<file path="config.mk">
export PLATFORM = asap7
export DESIGN_NAME = imem_loader_flat
export DESIGN_NICKNAME = d
export VERILOG_FILES = /design/src/rtl/imem_loader_pkg.sv /design/src/rtl/imem_loader_if.sv /design/src/rtl/imem_loader.sv /design/src/flat_wrapper.sv
export SDC_FILE = /design/constraint.sdc
export NUM_CORES = 1
export LEC_CHECK = 0
export BUFFER_PORTS_ARGS = -buffer_cell BUFx4_ASAP7_75t_R
export CORE_MARGIN = 2
export CORE_UTILIZATION = 45
export CORNER = WC
export CTS_BUF_LIST = BUFx16f_ASAP7_75t_R
export CTS_CLUSTER_DIAMETER = 15
export DETAILED_ROUTE_END_ITERATION = 16
export PLACE_DENSITY = 0.66
export SLEW_MARGIN = 10
export SYNTH_ARGS = -nofsm -noshare
export SYNTH_HDL_FRONTEND = slang
export SYNTH_SLANG_ARGS = --single-unit
</file>
<file path="constraint.sdc">
# times in ps, capacitances in fF
create_clock -name clk -period 1330 [get_ports clk]
set_clock_uncertainty 15 [all_clocks]
set_input_delay 66.5 -clock clk [delete_from_list [all_inputs] [get_ports clk]]
set_output_delay 66.5 -clock clk [all_outputs]
set_load 5 [all_outputs]
</file>
<file path="src/rtl/imem_loader_pkg.sv">
// rtl/imem_loader_pkg.sv - shared states, command codes and response codes for the imem loader
package imem_loader_pkg;

  typedef enum logic [3:0] {
    IDLE,
    HDR,
    WDATA,
    WWRITE,
    RREQ,
    RWAIT,
    RSEND,
    ACK,
    ERR
  } state_t;

  localparam logic [7:0] CMD_WRITE   = 8'h01;
  localparam logic [7:0] CMD_READ    = 8'h02;
  localparam logic [7:0] RSP_ACK     = 8'hA5;
  localparam logic [7:0] ERR_CMD     = 8'hE1;
  localparam logic [7:0] ERR_TIMEOUT = 8'hE2;

  function automatic logic is_cmd(input logic [7:0] b);
    return (b == CMD_WRITE) || (b == CMD_READ);
  endfunction

endpackage

</file>
<file path="src/rtl/imem_loader_if.sv">
// rtl/imem_loader_if.sv - host byte link plus imem port B, as seen by the loader
interface imem_loader_if #(
  parameter int ADDR_WIDTH = 10
);

  logic                  rx_valid;
  logic [7:0]            rx_data;
  logic                  rx_ready;
  logic                  tx_valid;
  logic [7:0]            tx_data;
  logic                  tx_ready;
  logic                  en_b;
  logic                  we_b;
  logic [3:0]            wstrb_b;
  logic [ADDR_WIDTH-1:0] addr_b;
  logic [31:0]           din_b;
  logic [31:0]           dout_b;

  modport slave (
    input  rx_valid, rx_data, tx_ready, dout_b,
    output rx_ready, tx_valid, tx_data, en_b, we_b, wstrb_b, addr_b, din_b
  );

  modport master (
    output rx_valid, rx_data, tx_ready, dout_b,
    input  rx_ready, tx_valid, tx_data, en_b, we_b, wstrb_b, addr_b, din_b
  );

endinterface

</file>
<file path="src/rtl/imem_loader.sv">
// rtl/imem_loader.sv - byte-stream loader/reader owning imem port B, holds the core off per packet
module imem_loader
  import imem_loader_pkg::*;
#(
  parameter int ADDR_WIDTH     = 10,
  parameter int TIMEOUT_CYCLES = 1000000
) (
  input  logic         clk,
  input  logic         rst_n,
  imem_loader_if.slave bus,
  output logic         core_hold,
  output logic         busy
);

  localparam int             TW      = (TIMEOUT_CYCLES > 1) ? $clog2(TIMEOUT_CYCLES) : 1;
  localparam logic [TW-1:0]  TO_LAST = TW'((TIMEOUT_CYCLES > 0) ? TIMEOUT_CYCLES - 1 : 0);
  localparam bit             TO_EN   = (TIMEOUT_CYCLES != 0);

  state_t                state, state_nxt;
  logic [1:0]            byte_idx;
  logic [7:0]            cmd;
  logic [7:0]            addr_lo;
  logic [7:0]            cnt_lo;
  logic [7:0]            err_code;
  logic [ADDR_WIDTH-1:0] addr;
  logic [15:0]           remaining;
  logic [31:0]           wword;
  logic [31:0]           rword;
  logic [TW-1:0]         idle_cnt;

  logic                  rx_ready_c;
  logic                  tx_valid_c;
  logic [7:0]            tx_data_c;
  logic                  en_c;
  logic                  we_c;
  logic [3:0]            wstrb_c;
  logic [ADDR_WIDTH-1:0] addr_c;
  logic [31:0]           din_c;
  logic                  rx_fire;
  logic                  tx_fire;
  logic                  timeout_hit;
  logic                  rx_phase;

  // rx_ready is gated by rst_n so every output reads 0 while reset is held
  assign rx_phase    = (state == IDLE) || (state == HDR) || (state == WDATA);
  assign rx_ready_c  = rst_n && rx_phase;
  assign tx_valid_c  = (state == RSEND) || (state == ACK) || (state == ERR);
  assign rx_fire     = bus.rx_valid && rx_ready_c;
  assign tx_fire     = tx_valid_c && bus.tx_ready;
  assign timeout_hit = TO_EN && ((state == HDR) || (state == WDATA)) && !rx_fire
                       && (idle_cnt == TO_LAST);

  always_ff @(posedge clk or negedge rst_n) begin
    if (!rst_n) begin
      state <= IDLE;
    end else begin
      state <= state_nxt;
    end
  end

  always_comb begin
    state_nxt = state;
    tx_data_c = 8'h00;
    en_c      = 1'b0;
    we_c      = 1'b0;
    wstrb_c   = 4'h0;
    addr_c    = '0;
    din_c     = 32'h0;
    case (state)
      IDLE: begin
        if (rx_fire) state_nxt = is_cmd(bus.rx_data) ? HDR : ERR;
      end
      HDR: begin
        if (rx_fire && byte_idx == 2'd3) begin
          if ({bus.rx_data, cnt_lo} == 16'd0) state_nxt = ACK;
          else if (cmd == CMD_WRITE)          state_nxt = WDATA;
          else                                state_nxt = RREQ;
        end else if (timeout_hit) begin
          state_nxt = ERR;
        end
      end
      WDATA: begin
        if (rx_fire && byte_idx == 2'd3) state_nxt = WWRITE;
        else if (timeout_hit)            state_nxt = ERR;
      end
      WWRITE: begin
        en_c      = 1'b1;
        we_c      = 1'b1;
        wstrb_c   = 4'hF;
        addr_c    = addr;
        din_c     = wword;
        state_nxt = (remaining == 16'd1) ? ACK : WDATA;
      end
      RREQ: begin
        en_c      = 1'b1;
        addr_c    = addr;
        state_nxt = RWAIT;
      end
      RWAIT: state_nxt = RSEND;
      RSEND: begin
        tx_data_c = rword[7:0];
        if (tx_fire && byte_idx == 2'd3) state_nxt = (remaining == 16'd1) ? ACK : RREQ;
      end
      ACK: begin
        tx_data_c = RSP_ACK;
        if (tx_fire) state_nxt = IDLE;
      end
      ERR: begin
        tx_data_c = err_code;
        if (tx_fire) state_nxt = IDLE;
      end
      default: state_nxt = IDLE;
    endcase
  end

  always_ff @(posedge clk or negedge rst_n) begin
    if (!rst_n) begin
      byte_idx  <= 2'd0;
      cmd       <= 8'h00;
      addr_lo   <= 8'h00;
      cnt_lo    <= 8'h00;
      err_code  <= 8'h00;
      addr      <= '0;
      remaining <= 16'd0;
      wword     <= 32'h0;
      rword     <= 32'h0;
    end else begin
      case (state)
        IDLE: begin
          if (rx_fire) begin
            cmd      <= bus.rx_data;
            byte_idx <= 2'd0;
            err_code <= ERR_CMD;
          end
        end
        HDR: begin
          if (rx_fire) begin
            byte_idx <= byte_idx + 2'd1;
            case (byte_idx)
              2'd0:    addr_lo   <= bus.rx_data;
              2'd1:    addr      <= ADDR_WIDTH'({bus.rx_data, addr_lo});
              2'd2:    cnt_lo    <= bus.rx_data;
              default: remaining <= {bus.rx_data, cnt_lo};
            endcase
          end else if (timeout_hit) begin
            err_code <= ERR_TIMEOUT;
          end
        end
        WDATA: begin
          // little-endian assembly: the first byte ends up in bits [7:0]
          if (rx_fire) begin
            wword    <= {bus.rx_data, wword[31:8]};
            byte_idx <= byte_idx + 2'd1;
          end else if (timeout_hit) begin
            err_code <= ERR_TIMEOUT;
          end
        end
        WWRITE: begin
          addr      <= addr + ADDR_WIDTH'(1);
          remaining <= remaining - 16'd1;
        end
        RWAIT: begin
          rword    <= bus.dout_b;
          byte_idx <= 2'd0;
        end
        RSEND: begin
          if (tx_fire) begin
            rword    <= {8'h00, rword[31:8]};
            byte_idx <= byte_idx + 2'd1;
            if (byte_idx == 2'd3) begin
              addr      <= addr + ADDR_WIDTH'(1);
              remaining <= remaining - 16'd1;
            end
          end
        end
        default: ;
      endcase
    end
  end

  // idle counter only runs while waiting on host bytes inside a packet
  always_ff @(posedge clk or negedge rst_n) begin
    if (!rst_n) begin
      idle_cnt <= '0;
    end else if (!((state == HDR) || (state == WDATA)) || rx_fire) begin
      idle_cnt <= '0;
    end else if (TO_EN) begin
      idle_cnt <= idle_cnt + TW'(1);
    end
  end

  assign bus.rx_ready = rx_ready_c;
  assign bus.tx_valid = tx_valid_c;
  assign bus.tx_data  = tx_data_c;
  assign bus.en_b     = en_c;
  assign bus.we_b     = we_c;
  assign bus.wstrb_b  = wstrb_c;
  assign bus.addr_b   = addr_c;
  assign bus.din_b    = din_c;
  assign busy         = (state != IDLE);
  assign core_hold    = (state != IDLE);

endmodule
</file>
<file path="src/flat_wrapper.sv">
// flat-port wrapper written by rule: the top's interface ports become plain ports
module imem_loader_flat import imem_loader_pkg::*;
#(
  parameter int ADDR_WIDTH     = 10,
  parameter int TIMEOUT_CYCLES = 1000000
)
  (clk, rst_n, core_hold, busy, bus_rx_valid, bus_rx_data, bus_tx_ready, bus_dout_b, bus_rx_ready, bus_tx_valid, bus_tx_data, bus_en_b, bus_we_b, bus_wstrb_b, bus_addr_b, bus_din_b);
  imem_loader_if #(.ADDR_WIDTH(ADDR_WIDTH)) bus_i ();
  input  logic clk;
  input  logic rst_n;
  output logic core_hold;
  output logic busy;
  input wire logic [$bits(bus_i.rx_valid)-1:0] bus_rx_valid;
  input wire logic [$bits(bus_i.rx_data)-1:0] bus_rx_data;
  input wire logic [$bits(bus_i.tx_ready)-1:0] bus_tx_ready;
  input wire logic [$bits(bus_i.dout_b)-1:0] bus_dout_b;
  output wire logic [$bits(bus_i.rx_ready)-1:0] bus_rx_ready;
  output wire logic [$bits(bus_i.tx_valid)-1:0] bus_tx_valid;
  output wire logic [$bits(bus_i.tx_data)-1:0] bus_tx_data;
  output wire logic [$bits(bus_i.en_b)-1:0] bus_en_b;
  output wire logic [$bits(bus_i.we_b)-1:0] bus_we_b;
  output wire logic [$bits(bus_i.wstrb_b)-1:0] bus_wstrb_b;
  output wire logic [$bits(bus_i.addr_b)-1:0] bus_addr_b;
  output wire logic [$bits(bus_i.din_b)-1:0] bus_din_b;
  assign bus_i.rx_valid = bus_rx_valid;
  assign bus_i.rx_data = bus_rx_data;
  assign bus_i.tx_ready = bus_tx_ready;
  assign bus_i.dout_b = bus_dout_b;
  assign bus_rx_ready = bus_i.rx_ready;
  assign bus_tx_valid = bus_i.tx_valid;
  assign bus_tx_data = bus_i.tx_data;
  assign bus_en_b = bus_i.en_b;
  assign bus_we_b = bus_i.we_b;
  assign bus_wstrb_b = bus_i.wstrb_b;
  assign bus_addr_b = bus_i.addr_b;
  assign bus_din_b = bus_i.din_b;
  imem_loader #(.ADDR_WIDTH(ADDR_WIDTH), .TIMEOUT_CYCLES(TIMEOUT_CYCLES)) u_core (.clk(clk), .rst_n(rst_n), .bus(bus_i), .core_hold(core_hold), .busy(busy));
endmodule
</file>
[After elaboration in Yosys (flattened, before gate mapping)]
Index checks and enable logic that the tools add are counted.
Cells by class
  reduce and logical (&&, ||, !) cells: 38
  $add $sub $neg: 4
  equal/unequal tests: 27
  multiplexer cells: 39
Operators with widths (number)
  16-bit 2-to-1 mux: 4
  32-bit 2-to-1 mux: 2
  32-bit one-hot mux with 2 select lines: 1
  10-bit 2-to-1 mux: 5
  16-bit one-hot mux with 3 select lines: 1
  4-bit 2-to-1 mux: 9
  4-bit one-hot mux with 8 select lines: 1
  10-bit one-hot mux with 3 select lines: 1
  8-bit 2-to-1 mux: 3
  8-bit one-hot mux with 3 select lines: 1
  20-bit by 1-bit adder with 20-bit output (second input constant): 1
  20-bit equality test (second input constant): 1
  20-bit 2-to-1 mux: 1
  16-bit by 1-bit equality test with 1-bit output (second input constant): 1
  4-bit by 3-bit equality test with 1-bit output (second input constant): 4
  8-bit by 1-bit equality test with 1-bit output (second input constant): 2
  16-bit logical NOT: 1
  8-bit one-hot mux with 2 select lines: 1
  16-bit by 1-bit subtractor with 16-bit output (second input constant): 1
  2-bit by 1-bit inequality test with 1-bit output (second input constant): 6
  10-bit by 1-bit adder with 10-bit output (second input constant): 1
  2-bit inequality test (second input constant): 5
  5-bit AND reduction: 2
  3-bit AND reduction: 3
  other kinds (23): 50
Storage, ports and cells
  input bits: 44
  output and inout bits: 60
  logic and storage cells: 119
  register bits: 148

[Logic depth before layout (Yosys ltp)]
Gate-level depths: netlist of the first run.
  depth in word-level cells: 11
  mapped depth: 10
  gate-level depth less buffers: 7

[Worst setup path before layout of the first run]
No wires, ideal clock.
  path kind: reg-to-reg
  start point: register u_core.idle_cnt[0]
  end point: register u_core.idle_cnt[15]
  arrival time: 522.3 ps
  data required time: 1281.1 ps
  period minus slack after synthesis: 571.2 ps
  setup slack: 758.8 ps
  setup time: 33.9 ps
  buffers on the path: 1
  stages on the path, launching flop included: 8
  cells stage by stage: DFFASRHQNx1 -> OR5x1 -> OR5x1 -> BUFx3 -> OR3x1 -> OR3x1 -> XOR2x2 -> AND2x2
On the way
  longest elaborated chain between the ends: 2
RTL lines
  start, declared: line imem_loader.sv:29  | logic [TW-1:0] idle_cnt;
  start signal, assigned: line imem_loader.sv:188  | idle_cnt <= idle_cnt + TW'(1);
  20-bit by 1-bit adder with 20-bit output: line imem_loader.sv:188
  20-bit 2-to-1 mux: line imem_loader.sv:185  | end else if (!((state == HDR) || (state == WDATA)) || rx_fire) begin
No other way between the ends.
A chain may end at the register's enable or synchronous reset.

[Worst setup path in the final report of the first run]
  start point: register u_core.state[0]
  end point: register u_core.remaining[15]
On the way
  longest elaborated chain between the ends: 7
  elaborated cells between the ends (all ways): 21
  classes of those cells: 10 x eq/ne; 1 x mux; 10 x reduce/logical
RTL lines
  start, declared: line imem_loader.sv:19  | state_t state, state_nxt;
  start signal, assigned: line imem_loader.sv:57  | state <= state_nxt;
  4-bit by 1-bit equality test with 1-bit output / 4-bit logical NOT (equally long branches): line imem_loader.sv:45, imem_loader.sv:128
  1-bit logical OR (2 in series): line imem_loader.sv:45  | assign rx_phase = (state == IDLE) || (state == HDR) || (state == WDATA);
  1-bit logical AND: line imem_loader.sv:46  | assign rx_ready_c = rst_n && rx_phase;
  1-bit logical AND: line imem_loader.sv:48  | assign rx_fire = bus.rx_valid && rx_ready_c;
  2-bit by 1-bit inequality test with 1-bit output (no line)
  5-bit AND reduction (no line)
  end signal, assigned: line imem_loader.sv:143  | default: remaining <= {bus.rx_data, cnt_lo};
  end signal, assigned: line imem_loader.sv:160  | remaining <= remaining - 16'd1;
  end signal, assigned: line imem_loader.sv:172  | remaining <= remaining - 16'd1;
  end, declared: line imem_loader.sv:26  | logic [15:0] remaining;
Several ways; a longest one is shown, not always the timed one.

==> metrics.txt, run 1 <==
status=finished, final reports clean; unrepaired setup endpoints after global routing=false; total negative slack=0 ps; number of instances in the placed design=1,096; non-filler cells, final=1,129; die area=400 um^2; Sw Share=38.0%; clk sinks=143; maximum number of pins on one net before global-route repair=73; number of remaining DRC errors=0; FF-to-FF path depth=7; Inserted Clock Buffers=17; library cell occupying the most area in the post-synthesis netlist=DFFASRHQNx1_ASAP7_75t_R; average footprint of a synthesized cell=0.146 um^2; leading register cell type out of synthesis=DFFASRHQNx1_ASAP7_75t_R; cell-by-cell trace of the critical path=INVx1 -> OR4x1 -> NAND2x1 -> BUFx2 -> AND5x1 -> AOI22x1 -> OAI22x1; pin slew with the least headroom to its limit=252 ps; Max Slew Vio Count=0; antenna violation net count after detailed routing=0; first-pass GRT wire length=3930 um; CTS clock-pin slew for the worst setup and hold paths=18 ps; effective utilization at floorplan=46.1%; class of the most critical setup path=reg -> reg; highest achievable clock rate=1190 MHz; count of mapped cells out of synthesis=786; share of power burned in combinational logic=38.8%; worst reg2reg startpoint=u_core.state[0]; worst flop-to-flop path endpoint=u_core.remaining[15]; FILL cells=1,343; shortest clock period the worst path allows after layout=839 ps; crit path max fanout=19; element type at the critical path start=flip-flop; internal portion of total power=0.318 mW; area share of the largest cell type after synthesis=47.1%; worst max-slew margin expressed relative to the limit=21.4%; boundary pin count=104; required time reported for the critical path endpoint=1356 ps; relative contribution of the clock network to total power=23.7%; final setup slack of the worst path=491 ps; total inserted antenna cells=0; CTS tree=built; Max-Cap Viols=0; width of the die=20.0 um; register area share after synthesis=47.1%; synth warn=1; cell row count=58; per-cell routed wire length=2.21 um; post-CTS setup buffer count=0; total routing resource utilization after global routing=7.50%; worst hold slack across all endpoints=5.70 ps; source-to-sink clock delay at the later pin of the worst-skew pair=86 ps; power dissipated by switching net loads=0.196 mW; number of synthesized register bits=143; Arr. time, crit path=865 ps; most numerous cell in the Yosys netlist=DFFASRHQNx1_ASAP7_75t_R; post-placement worst setup slack=503 ps; Async S/R FF share, synth=100%; Vias per Instance=7.25; iteration count of the initial detailed-routing pass=4; share of the cycle needed by the critical path after routing=63.1%; area of the core=249 um^2; post-synthesis cell type count=36; Layout area overhead=20.6%; post-synthesis cell area=115 um^2; maximum count of clock buffers along a single path=2; Commonest cells post-synth=DFFASRHQNx1_ASAP7_75t_R, NOR2x1_ASAP7_75t_R, AO21x1_ASAP7_75t_R; Port-buffer cells=103; Pwr per Cell Area=3710 mW/mm^2; share of cells above drive strength 1=26.6%; GP Congestion=0.550; placed wire-length estimate=1760 um; peak supply drop=1750 uV; part of the total power dissipated in sequential elements=37.5%; capturing element type of the critical path=flip-flop; die extent in y=20.0 um; htree depth=4; final wirelength=2490 um; vias in the first global route=7,262; Clock Root Buffer=BUFx16f_ASAP7_75t_R; top area cells in the synthesized netlist=DFFASRHQNx1_ASAP7_75t_R, AOI21x1_ASAP7_75t_R, NOR2x1_ASAP7_75t_R; aggregate global routing overflow=0; worst stage delay on the critical path=183 ps; DRC violation total after the first TritonRoute iteration=307; Tightest Hold Check Type=in -> async; final number of hold-violating endpoints=0; layout net count=1,044; number of failing setup endpoints in the final timing report=0; minimum setup slack among reg-to-reg paths=491 ps; Via Count=8,183; P_leak=1540 nW; Crit-path slowest cell=DFFASRHQNx1_ASAP7_75t_R
[power groups by stage]
stage	clock network, mW	logic, mW	registers (mW)
after detailed placement	0	0.200	0.194
after CTS	0.123	0.201	0.193
after global placement	0	0.199	0.194
after global routing	0.127	0.210	0.196
after floorplan	0	0.175	0.182
final	0.122	0.200	0.193
[stage by stage]
step | power, mW | cell area, um^2 | util (%)
after global placement | 0.393 | 131 | 52.7
final | 0.515 | 139 | 55.6
after global routing | 0.534 | 139 | 55.6
after CTS | 0.517 | 139 | 55.6
after detailed placement | 0.394 | 131 | 52.7
after floorplan | 0.357 | 121 | -
[cells by family after synthesis]
group / count (synthesis) / synth area share (%)
flip-flops: 143 / 47.1
buffers and inverters: 103 / 5.55
AND/OR/NAND/NOR: 289 / 23.0
adder cells (fa/ha/maj): 1 / 0.114
other: 1 / 0.0380
XOR/XNOR: 9 / 1.27
AO/OA/AOI/OAI: 240 / 22.9
[what timing repair did]
item | in CTS | in global routing
hold buffers | 1 | 0
hold endpoints to repair | 24 | 0
resized for setup | 0 | 0
[layer usage]
layer | wire [um] | part of all wire, % | global-route usage, %
M2 | 988 | 40 | 17.9
M3 | 1200 | 48 | 14.4
M4 | 201 | 8.1 | 1.90
M5 | 106 | 4.3 | 2.59
M6 | 0 | 0 | 0
M7 | 0 | 0 | 0
[worst max path at each step]
| stage | endpoint | startpoint | slack (ps) |
|---|---|---|---|
| 6_report | u_core.remaining[15] | u_core.state[0] | 491 |
| 5_1_grt | u_core.remaining[15] | u_core.state[0] | 465 |
| 4_1_cts | u_core.remaining[15] | u_core.state[0] | 500 |
| 3_5_place_dp | u_core.remaining[15] | u_core.state[0] | 503 |
| 3_3_place_gp | u_core.remaining[15] | u_core.state[0] | 513 |
| 2_1_floorplan | u_core.idle_cnt[15] | u_core.idle_cnt[0] | 759 |
[cell usage in the layout, fill, tap and decap left out, types with 5 or more instances in the layout]
master	n
BUFx16f_ASAP7_75t_R	17
AND3x1_ASAP7_75t_R	38
AND4x1_ASAP7_75t_R	19
OAI21x1_ASAP7_75t_R	18
OAI22x1_ASAP7_75t_R	11
AND2x2_ASAP7_75t_R	51
BUFx4_ASAP7_75t_R	102
OR5x1_ASAP7_75t_R	6
AO21x1_ASAP7_75t_R	70
AO32x1_ASAP7_75t_R	6
TIEHIx1_ASAP7_75t_R	143
AOI21x1_ASAP7_75t_R	63
XOR2x2_ASAP7_75t_R	5
INVx1_ASAP7_75t_R	42
OA21x2_ASAP7_75t_R	24
BUFx2_ASAP7_75t_R	5
OR4x1_ASAP7_75t_R	10
NOR2x1_ASAP7_75t_R	75
OR2x2_ASAP7_75t_R	9
NAND2x1_ASAP7_75t_R	49
OA211x2_ASAP7_75t_R	28
OR3x1_ASAP7_75t_R	22
DFFASRHQNx1_ASAP7_75t_R	143
AO22x1_ASAP7_75t_R	15
INVx5_ASAP7_75t_R	5
[final cells by class]
type / instances / area [um^2] / area share, %
timing repair buffer: 112 / 11.3 / 8.12
clock buffer: 17 / 5.45 / 3.93
sequential: 143 / 54.2 / 39.1
inverter: 44 / 1.97 / 1.42
clock inverter: 15 / 1.81 / 1.30
multi-input combinational: 539 / 54.4 / 39.2
tie: 143 / 6.25 / 4.51
tap: 116 / 3.38 / 2.44
[critical path: cells and delay by family, from the launching register on]
family	cells	cell delay [ps]
DFF	1	183
AOI/OAI and AO/OA	2	51
buffers and inverters	2	214
and+or+nand+nor	3	321
[flip-flops by register name (all words and copies together), names as in the netlist]
register and count:
u_core.remaining 16, u_core.byte_idx 2, u_core.wword 32, u_core.cnt_lo 8, u_core.state 4, u_core.rword 32, u_core.idle_cnt 20, u_core.err_code 3
u_core.addr_lo 8, u_core.addr 10, u_core.cmd 8
(Power assumes the default switching activity.)
==> run 2: changes to the inputs <==
ABC_AREA = 1   (was unset)
PLACE_DENSITY = 0.68   (was 0.66)
clock period = 680 ps   (was 1330 ps; I/O delays follow)
==> run 2 against run 1 <==
Against the previous run:
- combinational power rose by 140%
- synthesized area rose by 7.2%
- clock power rose by 96%
- clock-buffer cell count did not move
- global-route usage fell by 0.49 points
- non-clock buffer count rose by 27
- cell area rose by 7.9%
- critical path depth did not move
- synthesized cell count rose by 17%
- sequential power rose by 89%
- largest power group unchanged
==> metrics.txt, run 2 <==
post-synthesis xor/xnor area fraction=1.69%; pin slew with the least headroom to its limit=271 ps; CP delay by family, top=buffers and inverters; Inserted Clock Buffers=17; Post-Layout Inst Area=150 um^2; post-CTS setup buffer count=0; crit path max fanout=30; simple logic cell fraction of the synthesized area=27.7%; worst max-slew margin expressed relative to the limit=15.4%; status=finished, final reports clean; capturing element type of the critical path=primary output; FILL cells=1,404; htree depth=4; iteration count of the initial detailed-routing pass=4; antenna violation net count after detailed routing=0; flip-flop and latch area=54.2 um^2; most numerous cell in the Yosys netlist=DFFASRHQNx1_ASAP7_75t_R; per-cell routed wire length=1.90 um; Port-buffer cells=103; Via Count=8,464; source-to-sink clock delay at the later pin of the worst-skew pair=85 ps; Pwr per Cell Area=7220 mW/mm^2; aggregate global routing overflow=0; total routing resource utilization after global routing=7.01%; number of failing setup endpoints in the final timing report=0; worst hold slack across all endpoints=2.89 ps; cell row count=60; share of the synthesized area in compound gates (AO/OA/AOI/OAI)=18.6%; average footprint of a synthesized cell=0.134 um^2; Max Slew Vio Count=0; area of placed instances=140 um^2; area of combinational cells with multiple inputs=59.2 um^2; post-placement worst setup slack=92.1 ps; synth warn=1; clk sinks=143; GP Congestion=0.560; library cell occupying the most area in the post-synthesis netlist=DFFASRHQNx1_ASAP7_75t_R; element type at the critical path start=flip-flop; Arr. time, crit path=575 ps; minimum setup slack among reg-to-reg paths=87 ps; FF-to-FF path depth=9; worst reg2reg startpoint=u_core.state[1]; die extent in y=20.6 um; P_leak=1600 nW; top area cells in the synthesized netlist=DFFASRHQNx1_ASAP7_75t_R, NOR2x1_ASAP7_75t_R, AO21x1_ASAP7_75t_R; Commonest cells post-synth=DFFASRHQNx1_ASAP7_75t_R, NOR2x1_ASAP7_75t_R, INVx1_ASAP7_75t_R; register area share after synthesis=43.9%; overall power after layout=1.08 mW; largest family of logic cells by synthesized area=simple AND/OR/NAND/NOR gates; vias in the first global route=7,611; Layout area overhead=21.3%; Crit-path slowest cell=DFFASRHQNx1_ASAP7_75t_R; first-pass GRT wire length=3940 um; placed wire-length estimate=1770 um; layout net count=1,208; DRC violation total after the first TritonRoute iteration=243; share of the cycle needed by the critical path after routing=91.7%; non-filler cells, final=1,297; Vias per Instance=6.53; effective utilization at floorplan=46.2%; number of remaining DRC errors=0; peak supply drop=3680 uV; total negative slack=0 ps; crit path launch=u_core.state[3]; final core utilization=56.1%; maximum number of pins on one net before global-route repair=98; number of cells traversed by the worst hold path=4; Async S/R FF share, synth=100%; number of synthesized register bits=143; count of mapped cells out of synthesis=922; worst stage delay on the critical path=121 ps; final setup slack of the worst path=56.1 ps; Worst Path Buf+Inv=4; class of the most critical setup path=reg -> out; number of instances in the placed design=1,244; share of cells above drive strength 1=24.8%; total inserted antenna cells=0; post-synthesis cell area=123 um^2; Clock Root Buffer=BUFx16f_ASAP7_75t_R; area share of the largest cell type after synthesis=43.9%; shortest clock period the worst path allows after layout=624 ps; die area=423 um^2; post-synthesis cell type count=31; registers with the most flip-flops=u_core.rword (32), u_core.wword (32), u_core.idle_cnt (20); CTS tree=built; Max-Cap Viols=0; final wirelength=2460 um; area of the core=267 um^2; highest achievable clock rate=1600 MHz; boundary pin count=104; Most Frequent Cell on Critical Path=INVx1_ASAP7_75t_R; required time reported for the critical path endpoint=631 ps; Tightest Hold Check Type=in -> reg; final number of hold-violating endpoints=0; width of the die=20.6 um; most frequent cells in the layout=DFFASRHQNx1_ASAP7_75t_R, TIEHIx1_ASAP7_75t_R, NOR2x1_ASAP7_75t_R; unrepaired setup endpoints after global routing=false; maximum count of clock buffers along a single path=2; leading register cell type out of synthesis=DFFASRHQNx1_ASAP7_75t_R; HP Start=bus_dout_b[3]; worst flop-to-flop path endpoint=u_core.remaining[14]; CTS clock-pin slew for the worst setup and hold paths=18 ps; arithmetic-cell share of the synthesized area counting full adders, half adders and majority gates=0%; hold-critical path endpoint=u_core.rword[3]; cell-by-cell trace of the critical path=INVx1 -> NOR2x1 -> INVx1 -> NOR2x2 -> BUFx2 -> AO32x1 -> BUFx4
==> run 2: cell count changes in the layout (fill, tap and decap cells not counted), moves of 15 or more <==
cell,before,now
AO21x1_ASAP7_75t_R,70,108
AO22x1_ASAP7_75t_R,15,0
AOI21x1_ASAP7_75t_R,63,24
BUFx2_ASAP7_75t_R,5,27
INVx1_ASAP7_75t_R,42,115
NAND2x1_ASAP7_75t_R,49,89
NOR2x1_ASAP7_75t_R,75,135
OA211x2_ASAP7_75t_R,28,0
OA21x2_ASAP7_75t_R,24,40
OR3x1_ASAP7_75t_R,22,6
==> run 2: power breakdown <==
part | internal (mW) | leakage (nW) | switching [mW]
Sequential | 0.298 | 355 | 0.0653
Clock | 0.143 | 143 | 0.0961
Combinational | 0.218 | 1100 | 0.258
Total | 0.659 | 1600 | 0.420
==> run 2: cell type report <==
class / count / share of cell area (%)
inverters: 120 / 3.57
well taps: 120 / 2.34
tie cells: 143 / 4.18
multi-input cells: 600 / 39.5
repair buffers: 139 / 9.30
flip-flops and latches: 143 / 36.2
clock inverters: 15 / 1.22
clock buffers: 17 / 3.64
==> run 2: logic make-up after synthesis <==
logic type             count (synthesis)
AND/OR/NAND/NOR                      363
AO/OA/AOI/OAI                        224
buffers and inverters                178
flip-flops                           143
XOR/XNOR                              13
other                                  1
==> run 2: worst reg2reg max path, stage by stage (launching register included) <==
cell	delay, ps
DFFASRHQNx1_ASAP7_75t_R	117
INVx1_ASAP7_75t_R	41
NOR2x1_ASAP7_75t_R	53
AND2x2_ASAP7_75t_R	66
INVx1_ASAP7_75t_R	28
OAI21x1_ASAP7_75t_R	38
NAND3x2_ASAP7_75t_R	57
BUFx3_ASAP7_75t_R	81
NOR2x1_ASAP7_75t_R	38
OAI22x1_ASAP7_75t_R	22
==> run 2: per-layer routing <==
layer / wire length, um / track usage [%] / vias to the layer above
M1: - / - / 3277
M4: 187 / 1.86 / 85
M5: 110 / 2.59 / 0
M7: 0 / 0 / -
M6: 0 / 0 / 0
M2: 1010 / 17.1 / 4670
M3: 1150 / 13.0 / 432
==> run 2: timing repair <==
item	4_1_cts	5_1_grt
setup endpoints to repair	0	0
hold buffers	20	0
hold endpoints to repair	84	0
==> run 2: how the worst max path moves through the flow <==
stage / end / slack [ps] / cells after the start
2_1_floorplan: u_core.remaining[2] / 149 / 10
3_3_place_gp: u_core.remaining[14] / 102 / 9
3_5_place_dp: u_core.remaining[14] / 92 / 9
4_1_cts: bus_tx_data[6] / 51 / 7
5_1_grt: bus_tx_data[6] / 29 / 7
6_report: bus_tx_data[6] / 56 / 7
==> run 3: changes to the inputs <==
CTS_BUF_LIST = unset   (was BUFx16f_ASAP7_75t_R)
==> run 3 against run 2 <==
Against the previous run:
- first-iteration DRC count shrank 7.8%
- die area unchanged
- setup slack lost 15 ps
- maximum frequency shrank 2.3%
- combinational power up 3%
- critical path type unchanged
- sequential cell count unchanged
- sequential power is essentially flat
- cell area grew 3.1%
- cell count is 6.4% higher
- utilization rose by 1.7 points
==> metrics.txt, run 3 (synthesis gave the netlist of run 2 again) <==
antenna violation net count after detailed routing=0; Inserted Clock Buffers=17; Tightest Hold Check Type=in -> reg; Max Slew Vio Count=0; Port-buffer cells=103; die area=423 um^2; width of the die=20.6 um; number of failing setup endpoints in the final timing report=0; P_leak=1650 nW; iteration count of the initial detailed-routing pass=4; Max-Cap Viols=0; worst max-slew margin expressed relative to the limit=15.5%; first-pass GRT wire length=4130 um; non-filler cells, final=1,380; routed length on M3=1250 um; effective utilization at floorplan=46.2%; status=finished, final reports clean; required time reported for the critical path endpoint=631 ps; DRC violation total after the first TritonRoute iteration=224; class of the most critical setup path=reg -> out; aggregate global routing overflow=0; Vias per Instance=6.38; Clock Root Buffer=BUFx4_ASAP7_75t_R; highest achievable clock rate=1570 MHz; total inserted antenna cells=0; per-cell routed wire length=1.88 um; Pwr per Cell Area=6730 mW/mm^2; die extent in y=20.6 um; most frequent cells in the layout=DFFASRHQNx1_ASAP7_75t_R, TIEHIx1_ASAP7_75t_R, NOR2x1_ASAP7_75t_R; total negative slack=0 ps; pin slew with the least headroom to its limit=270 ps; element type at the critical path start=flip-flop; unrepaired setup endpoints after global routing=false; CTS tree=built; vias in the first global route=8,041; final number of hold-violating endpoints=0; GP Congestion=0.560; area of the core=267 um^2; total routing resource utilization after global routing=7.34%; share of the cycle needed by the critical path after routing=93.9%; share of cells above drive strength 1=29.8%; shortest clock period the worst path allows after layout=638 ps; Arr. time, crit path=589 ps; clk sinks=143; crit path max fanout=25; htree depth=4; maximum count of clock buffers along a single path=2; layout net count=1,291; peak supply drop=3190 uV; wl on M2=1030 um; placed wire-length estimate=1770 um; Via Count=8,810; final wirelength=2600 um; capturing element type of the critical path=primary output; post-CTS setup buffer count=0; CTS clock-pin slew for the worst setup and hold paths=25 ps; wire length on M4=221 um; cell row count=60; maximum number of pins on one net before global-route repair=98; registers with the most flip-flops=u_core.rword (32), u_core.wword (32), u_core.idle_cnt (20); source-to-sink clock delay at the later pin of the worst-skew pair=125 ps; Layout area overhead=25.1%; number of instances in the placed design=1,244; number of remaining DRC errors=0; boundary pin count=104
==> run 3: changes by cell type in the layout (fill, tap and decap cells not counted) <==
cell	change
BUFx10_ASAP7_75t_R	+16
BUFx16f_ASAP7_75t_R	-17
BUFx2_ASAP7_75t_R	+81
BUFx24_ASAP7_75t_R	+1
BUFx3_ASAP7_75t_R	+1
BUFx4_ASAP7_75t_R	+1
BUFx8_ASAP7_75t_R	+2
INVx2_ASAP7_75t_R	-2
NOR2x1_ASAP7_75t_R	-1
NOR2x2_ASAP7_75t_R	+1
==> run 3: repair_timing <==
item / 4_1_cts / 5_1_grt
hold endpoints to repair: 121 / 3
hold buffers: 99 / 3
setup endpoints to repair: 0 / 7
==> run 3: final cells by class <==
type                    count  area, um^2
multi-input cells         600        59.2
tie cells                 143        6.25
well taps                 120        3.50
repair buffers            222        20.4
flip-flops and latches    143        54.2
inverters                 120        5.34
fillers                  1406         112
clock buffers              19        3.72
clock inverters            13        1.71
==> run 3: final timing paths <==
| kind | endpoint | slack (ps) | startpoint | cells after the start |
|---|---|---|---|---|
| worst max-delay path | bus_tx_data[5] | 42 | u_core.state[0] | 7 |
| worst min-delay path | u_core.cnt_lo[6] | 7 | bus_rx_data[6] | 4 |
| worst max register to register | u_core.remaining[14] | 85 | u_core.state[1] | 9 |
| worst min register to register | u_core.remaining[14] | 68 | u_core.remaining[14] | 1 |
| max in group asynchronous | u_core.remaining[14] | 485 | rst_n | 9 |
| min in group asynchronous | u_core.rword[29] | 21 | rst_n | 7 |
==> run 3: power breakdown <==
group	leakage [nW]	internal (mW)	switching, mW
clock network	97.7	0.0979	0.0859
logic	1190	0.227	0.263
registers	355	0.297	0.0654
==> run 3: metrics by stage <==
stage / hold WS (ps) / power [mW] / worst slack [ps] / util (%) / instance area, um^2
2_1_floorplan: -9.25 / 0.771 / 149 / - / 130
3_3_place_gp: 37.9 / 0.840 / 102 / 52.6 / 140
3_5_place_dp: 39.5 / 0.842 / 92.1 / 52.6 / 140
4_1_cts: 0.425 / 1.04 / 7.19 / 57.4 / 153
5_1_grt: 0.0534 / 1.08 / 12.1 / 57.8 / 154
6_report: 6.60 / 1.04 / 41.5 / 57.8 / 154
==> run 3: worst max-delay path, stage by stage, from the launching register on <==
cell and delay [ps]:
DFFASRHQNx1_ASAP7_75t_R 130, NOR2x2_ASAP7_75t_R 38, BUFx2_ASAP7_75t_R 77, NAND2x1_ASAP7_75t_R 54, INVx1_ASAP7_75t_R 35, AO21x1_ASAP7_75t_R 46
AO21x1_ASAP7_75t_R 35, BUFx4_ASAP7_75t_R 48
==> run 3: per-layer routing <==
layer  up-vias  share of wire (%)  GRT usage, %
M5           2                3.5          2.26
M7           -                  0             0
M3         444                 48          14.1
M1        3443                  -             -
M6           0                  0             0
M4          81                8.5          1.98
M2        4840                 40          17.7
